## src/rtl/clk_meter_pkg.sv

```systemverilog
// Shared types and constants for the divided-clock ratio meter.
package clk_meter_pkg;

    localparam int unsigned CNT_WIDTH_DEF = 8;
    localparam logic [CNT_WIDTH_DEF-1:0] CNT_MAX = '1;

    typedef enum logic [1:0] {
        IDLE,
        ARM,
        MEAS,
        DONE
    } meter_state_t;

endpackage

```

## src/rtl/sync_edge_det.sv

```systemverilog
// Two-flop synchronizer with a registered copy; flags rising edges of the synchronized level.
module sync_edge_det (
    input  logic clk,
    input  logic rst,
    input  logic din,
    output logic level,
    output logic rise
);

    logic meta;
    logic sync;
    logic prev;

    always_ff @(posedge clk or posedge rst) begin
        if (rst) begin
            meta <= 1'b0;
            sync <= 1'b0;
            prev <= 1'b0;
        end else begin
            meta <= din;
            sync <= meta;
            prev <= sync;
        end
    end

    assign level = sync;
    assign rise  = sync & ~prev;

endmodule

```

## src/rtl/clk_ratio_meter.sv

```systemverilog
// Measures period and high time of a divided clock in reference cycles and checks the period
// against an expected divide ratio; counter saturation ends a measurement as a timeout.
module clk_ratio_meter
    import clk_meter_pkg::*;
#(
    parameter int unsigned CNT_WIDTH = CNT_WIDTH_DEF
) (
    input  logic                 i_ref_clk,
    input  logic                 i_rst,
    input  logic                 i_meas_clk,
    input  logic                 i_start,
    input  logic [CNT_WIDTH-1:0] i_exp_ratio,
    output logic                 o_busy,
    output logic                 o_valid,
    output logic [CNT_WIDTH-1:0] o_period,
    output logic [CNT_WIDTH-1:0] o_high,
    output logic                 o_match,
    output logic                 o_timeout
);

    localparam logic [CNT_WIDTH-1:0] CNT_SAT = '1;

    meter_state_t         state;
    meter_state_t         state_nxt;
    logic [CNT_WIDTH-1:0] cnt;
    logic [CNT_WIDTH-1:0] high_cnt;
    logic [CNT_WIDTH-1:0] exp_ratio;
    logic                 level;
    logic                 rise;
    logic                 meas_done;
    logic                 meas_tmo;

    sync_edge_det u_sync (
        .clk   (i_ref_clk),
        .rst   (i_rst),
        .din   (i_meas_clk),
        .level (level),
        .rise  (rise)
    );

    always_ff @(posedge i_ref_clk or posedge i_rst) begin
        if (i_rst) begin
            state <= IDLE;
        end else begin
            state <= state_nxt;
        end
    end

    always_comb begin
        state_nxt = state;
        meas_done = 1'b0;
        meas_tmo  = 1'b0;
        case (state)
            IDLE: begin
                if (i_start) begin
                    state_nxt = ARM;
                end
            end
            ARM: begin
                if (rise) begin
                    state_nxt = MEAS;
                end else if (cnt == CNT_SAT) begin
                    meas_tmo  = 1'b1;
                    state_nxt = DONE;
                end
            end
            MEAS: begin
                if (rise) begin
                    meas_done = 1'b1;
                    state_nxt = DONE;
                end else if (cnt == CNT_SAT) begin
                    meas_tmo  = 1'b1;
                    state_nxt = DONE;
                end
            end
            DONE: begin
                state_nxt = IDLE;
            end
            default: begin
                state_nxt = IDLE;
            end
        endcase
    end

    // high_cnt never exceeds cnt, so only cnt needs the saturation guard.
    always_ff @(posedge i_ref_clk or posedge i_rst) begin
        if (i_rst) begin
            cnt       <= '0;
            high_cnt  <= '0;
            exp_ratio <= '0;
        end else begin
            case (state)
                IDLE: begin
                    if (i_start) begin
                        exp_ratio <= i_exp_ratio;
                        cnt       <= '0;
                        high_cnt  <= '0;
                    end
                end
                ARM: begin
                    if (rise) begin
                        cnt      <= CNT_WIDTH'(1);
                        high_cnt <= CNT_WIDTH'(1);
                    end else if (cnt != CNT_SAT) begin
                        cnt <= cnt + 1'b1;
                    end
                end
                MEAS: begin
                    if (!rise && cnt != CNT_SAT) begin
                        cnt <= cnt + 1'b1;
                        if (level) begin
                            high_cnt <= high_cnt + 1'b1;
                        end
                    end
                end
                default: begin
                end
            endcase
        end
    end

    always_ff @(posedge i_ref_clk or posedge i_rst) begin
        if (i_rst) begin
            o_busy    <= 1'b0;
            o_valid   <= 1'b0;
            o_period  <= '0;
            o_high    <= '0;
            o_match   <= 1'b0;
            o_timeout <= 1'b0;
        end else begin
            o_busy  <= (state_nxt == ARM) || (state_nxt == MEAS);
            o_valid <= meas_done || meas_tmo;
            if (meas_done) begin
                o_period  <= cnt;
                o_high    <= high_cnt;
                o_match   <= (cnt == exp_ratio);
                o_timeout <= 1'b0;
            end else if (meas_tmo) begin
                o_period  <= '0;
                o_high    <= '0;
                o_match   <= 1'b0;
                o_timeout <= 1'b1;
            end
        end
    end

endmodule

```

## config.mk

```make
export PLATFORM = asap7
export DESIGN_NAME = clk_ratio_meter
export DESIGN_NICKNAME = d
export VERILOG_FILES = /design/src/rtl/clk_meter_pkg.sv /design/src/rtl/sync_edge_det.sv /design/src/rtl/clk_ratio_meter.sv
export SDC_FILE = /design/constraint.sdc
export NUM_CORES = 1
export LEC_CHECK = 0
export ABC_AREA = 1
export BUFFER_PORTS_ARGS = -buffer_cell BUFx2_ASAP7_75t_R
export CAP_MARGIN = 20
export CORE_MARGIN = 2.5
export CORE_UTILIZATION = 25
export CORNER = WC
export CTS_CLUSTER_SIZE = 40
export DETAILED_ROUTE_END_ITERATION = 7
export PLACE_DENSITY = 0.49
export SYNTH_ARGS = -nofsm -noshare
export SYNTH_HDL_FRONTEND = slang
export SYNTH_HIERARCHICAL = 1
export SYNTH_MINIMUM_KEEP_SIZE = 0
export SYNTH_SLANG_ARGS = --single-unit
```

## constraint.sdc

```tcl
# times in ps, capacitances in fF
create_clock -name i_ref_clk -period 890 [get_ports i_ref_clk]
set_clock_uncertainty 5 [all_clocks]
set_input_delay 44.5 -clock i_ref_clk [delete_from_list [all_inputs] [get_ports i_ref_clk]]
set_output_delay 44.5 -clock i_ref_clk [all_outputs]
set_load 1 [all_outputs]
```

## asap7_excerpts/config.mk

```make
# Some lines of asap7/config.mk
# The design's config.mk overrides what is set with ?=.
export DONT_USE_CELLS          = *x1p*_ASAP7* *xp*_ASAP7*
export DONT_USE_CELLS          += SDF* ICG*
export IO_PLACER_H             ?= M4
export IO_PLACER_V             ?= M5
export PLACE_DENSITY ?= 0.60
export MIN_ROUTING_LAYER       ?= M2
export MIN_CLK_ROUTING_LAYER   ?= M4
export MAX_ROUTING_LAYER       ?= M7
```

## asap7_excerpts/tech.lef

```lef
# Some lines of asap7/lef/asap7_tech_1x_201209.lef
LAYER M1
  TYPE ROUTING ;
  DIRECTION VERTICAL ;
  PITCH 0.036 ;
  WIDTH 0.018 ;
END M1
LAYER M2
  TYPE ROUTING ;
  DIRECTION HORIZONTAL ;
  WIDTH 0.018 ;
  PITCH 0.045 0.036 ;
END M2
LAYER M3
  TYPE ROUTING ;
  DIRECTION VERTICAL ;
  PITCH 0.036 ;
  WIDTH 0.018 ;
END M3
LAYER M4
  TYPE ROUTING ;
  DIRECTION HORIZONTAL ;
  PITCH 0.048 ;
  WIDTH 0.024 ;
END M4
LAYER M5
  TYPE ROUTING ;
  DIRECTION VERTICAL ;
  PITCH 0.048 ;
  WIDTH 0.024 ;
END M5
LAYER M6
  TYPE ROUTING ;
  DIRECTION HORIZONTAL ;
  PITCH 0.064 ;
  WIDTH 0.032 ;
END M6
LAYER M7
  TYPE ROUTING ;
  DIRECTION VERTICAL ;
  PITCH 0.064 ;
  WIDTH 0.032 ;
  TYPE ROUTING ;
  DIRECTION VERTICAL ;
END M7
# Some lines of asap7/lef/asap7sc7p5t_28_R_1x_220121a.lef
SITE asap7sc7p5t
  CLASS CORE ;
  SIZE 0.054 BY 0.270 ;
END asap7sc7p5t
```

## asap7_excerpts/setRC.tcl

```tcl
# Some lines of asap7/setRC.tcl
# Resistance in kohm and capacitance in fF, per um of wire. Final timing uses extracted values instead.
set_layer_rc -layer M2 -resistance 4.62311E-02 -capacitance 1.84542E-01
set_layer_rc -layer M3 -resistance 3.63251E-02 -capacitance 1.53955E-01
set_layer_rc -layer M4 -resistance 2.03083E-02 -capacitance 1.89434E-01
set_layer_rc -layer M5 -resistance 1.93005E-02 -capacitance 1.71593E-01
set_layer_rc -layer M6 -resistance 1.18619E-02 -capacitance 1.76146E-01
set_layer_rc -layer M7 -resistance 1.25311E-02 -capacitance 1.47030E-01
set_wire_rc -signal -resistance 3.23151E-02 -capacitance 1.73323E-01
set_wire_rc -clock -resistance 5.13971E-02 -capacitance 1.44549E-01
```

## asap7_excerpts/cells.lib

```liberty
/* Parts of the Liberty data used for synthesis and timing (excerpt, values as in the source). It
   holds, for a selection of cell families, the type with the most total area after synthesis. Some
   cells of the worst setup path after layout are included. Delay tables are given for some arcs of
   that path, cut to the rows and columns near its slews and loads. Where several tables fit an
   arc's edges, the slowest sets its delay; tables that set no delay on this path are left out. The
   other tables are samples, cut to their first index points. Units and nominal conditions, the same
   in each file, are given once. Everything else is left out. */
/* asap7/lib/NLDM/asap7sc7p5t_AO_RVT_SS_nldm_211120.lib.gz */
library (asap7sc7p5t_AO_RVT_SS_nldm_211120) {
  delay_model : table_lookup;
  capacitive_load_unit (1,ff);
  leakage_power_unit : "1pW";
  time_unit : "1ps";
  voltage_unit : "1V";
  nom_temperature : 100;
  nom_voltage : 0.63;
  operating_conditions (PVT_0P63V_100C) {
    process : 1;
    temperature : 100;
    voltage : 0.63;
  }
  lu_table_template (delay_template_7x7_x1) {
    variable_1 : input_net_transition;
    variable_2 : total_output_net_capacitance;
  }
  cell (AOI21x1_ASAP7_75t_R) {
    area : 0.11664;
    pin (Y) {
      direction : output;
      function : "(!A1 * !B) + (!A2 * !B)";
      max_capacitance : 23.04;
      timing () {
        related_pin : "B";
        timing_sense : negative_unate;
        timing_type : combinational;
        when : "(A1 * !A2)";
        cell_rise (delay_template_7x7_x1) {
          index_1 ("20, 40, 80, 160");
          index_2 ("11.52, 23.04");
          values ( \
            "88.2735, 161.183", \
            "94.8436, 167.674", \
            "107.711, 180.429", \
            "132.828, 206.324" \
          );
        }
      }
    }
    pin (A1) {
      direction : input;
      capacitance : 1.02945;
    }
    pin (A2) {
      direction : input;
      capacitance : 0.885352;
    }
    pin (B) {
      direction : input;
      capacitance : 1.06635;
    }
  }
}
/* asap7/lib/NLDM/asap7sc7p5t_INVBUF_RVT_SS_nldm_220122.lib.gz */
library (asap7sc7p5t_INVBUF_RVT_SS_nldm_211120) {
  lu_table_template (delay_template_7x7_x1) {
    variable_1 : input_net_transition;
    variable_2 : total_output_net_capacitance;
  }
  cell (INVx4_ASAP7_75t_R) {
    area : 0.08748;
    pin (Y) {
      direction : output;
      function : "!A";
      max_capacitance : 184.32;
      timing () {
        related_pin : "A";
        timing_sense : negative_unate;
        timing_type : combinational;
        cell_rise (delay_template_7x7_x1) {
          index_1 ("20, 40, 80");
          index_2 ("2.88, 5.76, 11.52");
          values ( \
            "14.5135, 19.4828, 28.7898", \
            "19.2144, 26.0585, 36.3191", \
            "25.3503, 34.9555, 49.2317" \
          );
        }
      }
    }
    pin (A) {
      direction : input;
      capacitance : 2.17094;
    }
  }
}
/* asap7/lib/NLDM/asap7sc7p5t_OA_RVT_SS_nldm_211120.lib.gz */
library (asap7sc7p5t_OA_RVT_SS_nldm_211120) {
  cell (OAI21x1_ASAP7_75t_R) {
    area : 0.11664;
    leakage_power () {
      value : 1909.21;
    }
    pin (Y) {
      direction : output;
      function : "(!A1 * !A2) + (!B)";
      max_capacitance : 46.08;
    }
    pin (A1) {
      direction : input;
      capacitance : 1.02824;
    }
    pin (A2) {
      direction : input;
      capacitance : 0.874367;
    }
    pin (B) {
      direction : input;
      capacitance : 1.16756;
    }
  }
}
/* asap7/lib/NLDM/asap7sc7p5t_SEQ_RVT_SS_nldm_220123.lib */
library (asap7sc7p5t_SEQ_RVT_SS_nldm_220123) {
  lu_table_template (delay_template_7x7) {
    variable_1 : input_net_transition;
    variable_2 : total_output_net_capacitance;
  }
  power_lut_template (passive_power_template_7x1) {
    variable_1 : input_transition_time;
  }
  cell (DFFASRHQNx1_ASAP7_75t_R) {
    area : 0.37908;
    leakage_power () {
      value : 4004.39;
    }
    pin (QN) {
      direction : output;
      function : "IQN";
      max_capacitance : 46.08;
      timing () {
        related_pin : "CLK";
        timing_sense : non_unate;
        timing_type : rising_edge;
        cell_fall (delay_template_7x7) {
          index_1 ("40, 80");
          index_2 ("2.88, 5.76");
          values ( \
            "116.347, 136.878", \
            "127.4, 147.952" \
          );
        }
      }
    }
    pin (CLK) {
      direction : input;
      capacitance : 0.433982;
      internal_power () {
        when : "(!D * !RESETN * !SETN * !QN)";
        rise_power (passive_power_template_7x1) {
          index_1 ("5, 10");
          values ( \
            "0.212268, 0.210696" \
          );
        }
      }
    }
    pin (D) {
      direction : input;
      capacitance : 0.527811;
    }
    pin (RESETN) {
      direction : input;
      capacitance : 0.704025;
    }
    pin (SETN) {
      direction : input;
      capacitance : 1.02641;
    }
    ff (IQN,IQNN) {
      clear : "!SETN";
      clocked_on : "CLK";
      next_state : "!D";
      preset : "!RESETN";
    }
  }
}
/* asap7/lib/NLDM/asap7sc7p5t_SIMPLE_RVT_SS_nldm_211120.lib.gz */
library (asap7sc7p5t_SIMPLE_RVT_SS_nldm_211120) {
  lu_table_template (delay_template_7x7_x1) {
    variable_1 : input_net_transition;
    variable_2 : total_output_net_capacitance;
  }
  cell (AND2x4_ASAP7_75t_R) {
    area : 0.1458;
    pin (Y) {
      direction : output;
      function : "(A * B)";
      max_capacitance : 184.32;
      timing () {
        related_pin : "A";
        timing_sense : positive_unate;
        timing_type : combinational;
        cell_fall (delay_template_7x7_x1) {
          index_1 ("40, 80, 160");
          index_2 ("11.52, 23.04");
          values ( \
            "53.7064, 68.2705", \
            "65.9665, 80.587", \
            "82.6853, 97.5509" \
          );
        }
      }
    }
    pin (A) {
      direction : input;
      capacitance : 0.952813;
    }
    pin (B) {
      direction : input;
      capacitance : 0.914873;
    }
  }
  cell (NAND2x2_ASAP7_75t_R) {
    area : 0.1458;
    leakage_power () {
      value : 2039.79;
    }
    pin (Y) {
      direction : output;
      function : "(!A) + (!B)";
      max_capacitance : 92.16;
      timing () {
        related_pin : "A";
        timing_sense : negative_unate;
        timing_type : combinational;
        cell_fall (delay_template_7x7_x1) {
          index_1 ("10, 20, 40");
          index_2 ("5.76, 11.52, 23.04");
          values ( \
            "21.5337, 34.2076, 59.4961", \
            "24.353, 37.0428, 62.3355", \
            "29.5477, 42.3954, 67.8108" \
          );
        }
      }
    }
    pin (A) {
      direction : input;
      capacitance : 1.79122;
    }
    pin (B) {
      direction : input;
      capacitance : 1.91095;
    }
  }
}
```

-- The excerpt's cells in the synthesized netlist
- cells by type (cell ; count ; area of all instances (um^2)):
    DFFASRHQNx1 ; 49 ; 18.575
    NAND2x2 ; 19 ; 2.770
    OAI21x1 ; 22 ; 2.566
    AOI21x1 ; 6 ; 0.700
    AND2x4 ; 1 ; 0.146
    INVx4 ; 1 ; 0.087
    other types (25) ; 174 ; 15.236
    total ; 272 ; 40.080

-- Cell delays on the worst setup path of the routed design
Extracted parasitics: loads include the wires, and delays are computed at the effective capacitance, not at the whole load.
- path kind: flip-flop to flip-flop
- launch clock arrival: 85.5 ps
- arcs (cell ; pins ; edge in and out ; input wire delay (ps) ; input slew (ps) ; fanout ; output load (fF) ; arc delay (ps) ; arrival at the output (ps)):
    DFFASRHQNx1 ; CLK->QN ; rise->fall ; 0.0 ; 43.5 ; 4 ; 4.98 ; 132.0 ; 217.5
    INVx3 ; A->Y ; fall->rise ; 0.5 ; 83.5 ; 6 ; 5.93 ; 41.4 ; 259.5
    NOR2x2 ; B->Y ; rise->fall ; 0.7 ; 50.7 ; 8 ; 9.03 ; 45.1 ; 305.2
    INVx4 ; A->Y ; fall->rise ; 1.6 ; 72.3 ; 6 ; 5.25 ; 31.4 ; 338.3
    NAND2x2 ; A->Y ; rise->fall ; 0.2 ; 39.1 ; 9 ; 7.36 ; 32.0 ; 370.5
    AND2x4 ; A->Y ; fall->fall ; 1.6 ; 49.4 ; 12 ; 13.15 ; 57.8 ; 429.9
    AOI21x1 ; B->Y ; fall->rise ; 1.0 ; 43.1 ; 9 ; 17.38 ; 131.2 ; 562.2
    NAND2x2 ; B->Y ; rise->fall ; 1.2 ; 265.3 ; 1 ; 1.93 ; 36.8 ; 600.2
    NAND2x2 ; A->Y ; fall->rise ; 0.2 ; 55.1 ; 1 ; 0.59 ; 26.7 ; 627.1
- data arrival time: 627.2 ps
- data required time: 942.4 ps
- path slack: 315.3 ps

==> results.cfg <==
[sta]
tns_ps = 0
fin_ws_ps = 315
min_period_ps = 575
rsz0062_at_grt = false
finalCritPeriodShare_pct = 64.6
worst_pin_slew_ps = 265
max_slew_margin_pct = 17.1
maxSlewViolCount = 0
setup_viol = 0
fmax_mhz = 1740
finalHoldViolCount = 0

[floorplanning]
dieArea_sq_um = 312
fp-row-count = 46
start_util_pct = 25.6
die_x_um = 17.7
fp.dieH_um = 17.7
design.core.area_sq_um = 156
io_pins = 32

[logic_synthesis]
ys.warnings.count = 33
async_flop_share_pct = 100
netlist_area_sq_um = 40.1
syn_avg_cell_area_sq_um = 0.147
ys_ff_latch = 49
synth_seq_area_share_pct = 46.3
synth_cell_types = 31
synth_ff_type = DFFASRHQNx1
syn_inst = 272

[clocking]
htreeDepth = 2
cts_tree = built
numCtsBuffers = 5
post_cts_resized = 0
numClockSinks = 49
clkLatencyLatePin_ps = 87
clockBufferDepth = 2
root_buffer = BUFx4
clkTransAtPathRegs_ps = 45

[global_route]
grt_start_max_net_pins = 33
grt_pass1_wl_mm = 1.21
overflow = 0
grt_pass1_vias = 2315
track_usage_pct = 3.05

[detailed_routing]
wl_um = 763
vias_per_cell = 5.45
drc_errors = 0
route.m3.wl_um = 363
routed-wl-m4_um = 43
wl_m2_um = 334
drt-wirelength-per-cell_um = 1.65
firstDrtPassIters = 2
drtAntennaViolNets = 0
drtIter0Drc = 43
dr_total_vias = 2519

[setup_path]
end_kind = flop
worstPathMaxFanout = 12
arrival_ps = 627
critPathLaunchType = flop
crit_start = state[0]
critPathRequiredTime_ps = 942
rrSetupSlack_ps = 315
path_class = reg -> reg
worstReg2RegStart = state[0]

[power]
pwr_density_cell_nw_per_um2 = 3550
vdd_drop_max_v = 0.000730
total_leakage_power_nw = 456

[cells_and_area]
layout-drive-gt1-share_pct = 30.8
antennaDiodeCount = 0
syn_to_final_growth_pct = 21.0
nets = 381
final_common_cell = BUFx2
final_cell_mix = BUFx2, DFFASRHQNx1, TIEHIx1, INVx1, NAND2x1

[status]
status = finished clean

[placed_design]
portBuffers = 31
dp_slack_ps = 318
gp_congestion = 0.553
dp_hpwl_um = 587

[flow_run]
maxCapViolations = 0

[hold_path]
hold_start = i_exp_ratio[3]
hold_class = in -> reg
final timing paths:
path	cells after the start	end
setup / recovery	8	cnt[0]
hold reg to reg	1	u_sync/level
max in group asynchronous	5	o_busy
min in group asynchronous	4	u_sync/level
hold / removal	3	exp_ratio[3]
setup reg to reg	8	cnt[0]
area by class of cell:
class	count	area [sq um]
multi-input combinational	161	18.0
inverter	52	2.43
fill	762	108
tap	92	2.68
tie	49	2.14
sequential	49	18.6
clock buffer	6	0.714
clock inverter	2	0.204
timing repair buffer	51	3.72
cells in the mapped netlist (5+ instances only):
master	count	share of area, %
XNOR2x2	7	2.8
NAND2x1	26	5.7
INVx1	46	5.0
OAI21x1	22	6.4
AND3x1	10	2.2
NOR2x1	16	3.5
NOR2x2	5	1.8
NAND2x2	19	6.9
DFFASRHQNx1	49	46
AOI21x1	6	1.7
AO22x2	10	3.6
AO22x1	6	2.0
AO21x1	20	4.4
registers in the layout (all words and copies together) (netlist names):
name and flops:
high_cnt 8, state 2, exp_ratio 8, cnt 8, o_period 8, o_high 8
u_sync/prev 1, o_valid 1, o_busy 1, o_match 1, u_sync/level 1, o_timeout 1
u_sync/meta 1
worst max-delay path, cell delays in order (launching register included):
cell	delay, ps
DFFASRHQNx1	132
INVx3	41
NOR2x2	45
INVx4	31
NAND2x2	32
AND2x4	58
AOI21x1	131
NAND2x2	37
NAND2x2	27
stage by stage:
step           cell area (sq um)  utilization, %  power [mW]  hold WS [ps]  std cells
3_3_place_gp                46.2            29.6       0.142          46.7        435
2_1_floorplan               42.1               -       0.139          20.6        319
6_report                    48.5            31.0       0.172          2.30        462
3_5_place_dp                46.2            29.6       0.143          46.5        435
4_1_cts                     48.1            30.8       0.174        0.0431        456
5_1_grt                     48.5            31.0       0.181         0.247        462
per-layer routing:
layer | share of wire, % | global-route usage [%] | vias to the layer above
M7 | 0 | 0 | -
M2 | 44 | 6.90 | 1421
M1 | - | - | 1002
M6 | 0 | 0 | 0
M5 | 2.8 | 1.02 | 0
M4 | 5.6 | 0.954 | 21
M3 | 48 | 5.94 | 75
timing repair:
action / in CTS / in global routing
setup buffers: 0 / 0
endpoints found under the hold margin: 26 / 6
endpoints found under the setup margin: 0 / 0
hold buffers: 13 / 6
where the power goes:
part	internal, mW	switching (mW)	leakage (nW)
Clock	0.0128	0.0180	16.0
Combinational	0.0312	0.0502	342
Sequential	0.0500	0.00969	98.3
Total	0.0941	0.0779	456
cells by family (layout without fill, tap and decap cells):
family          count (synthesis)  in the layout  synth area share, %
compound gates                 68             68                 19.3
xor+xnor                        8              8                 3.20
other cells                     2             49                0.218
simple gates                   85             85                 22.5
buf+inv                        60            111                 8.44
flops                          49             49                 46.3
(Power assumes the default switching activity.)
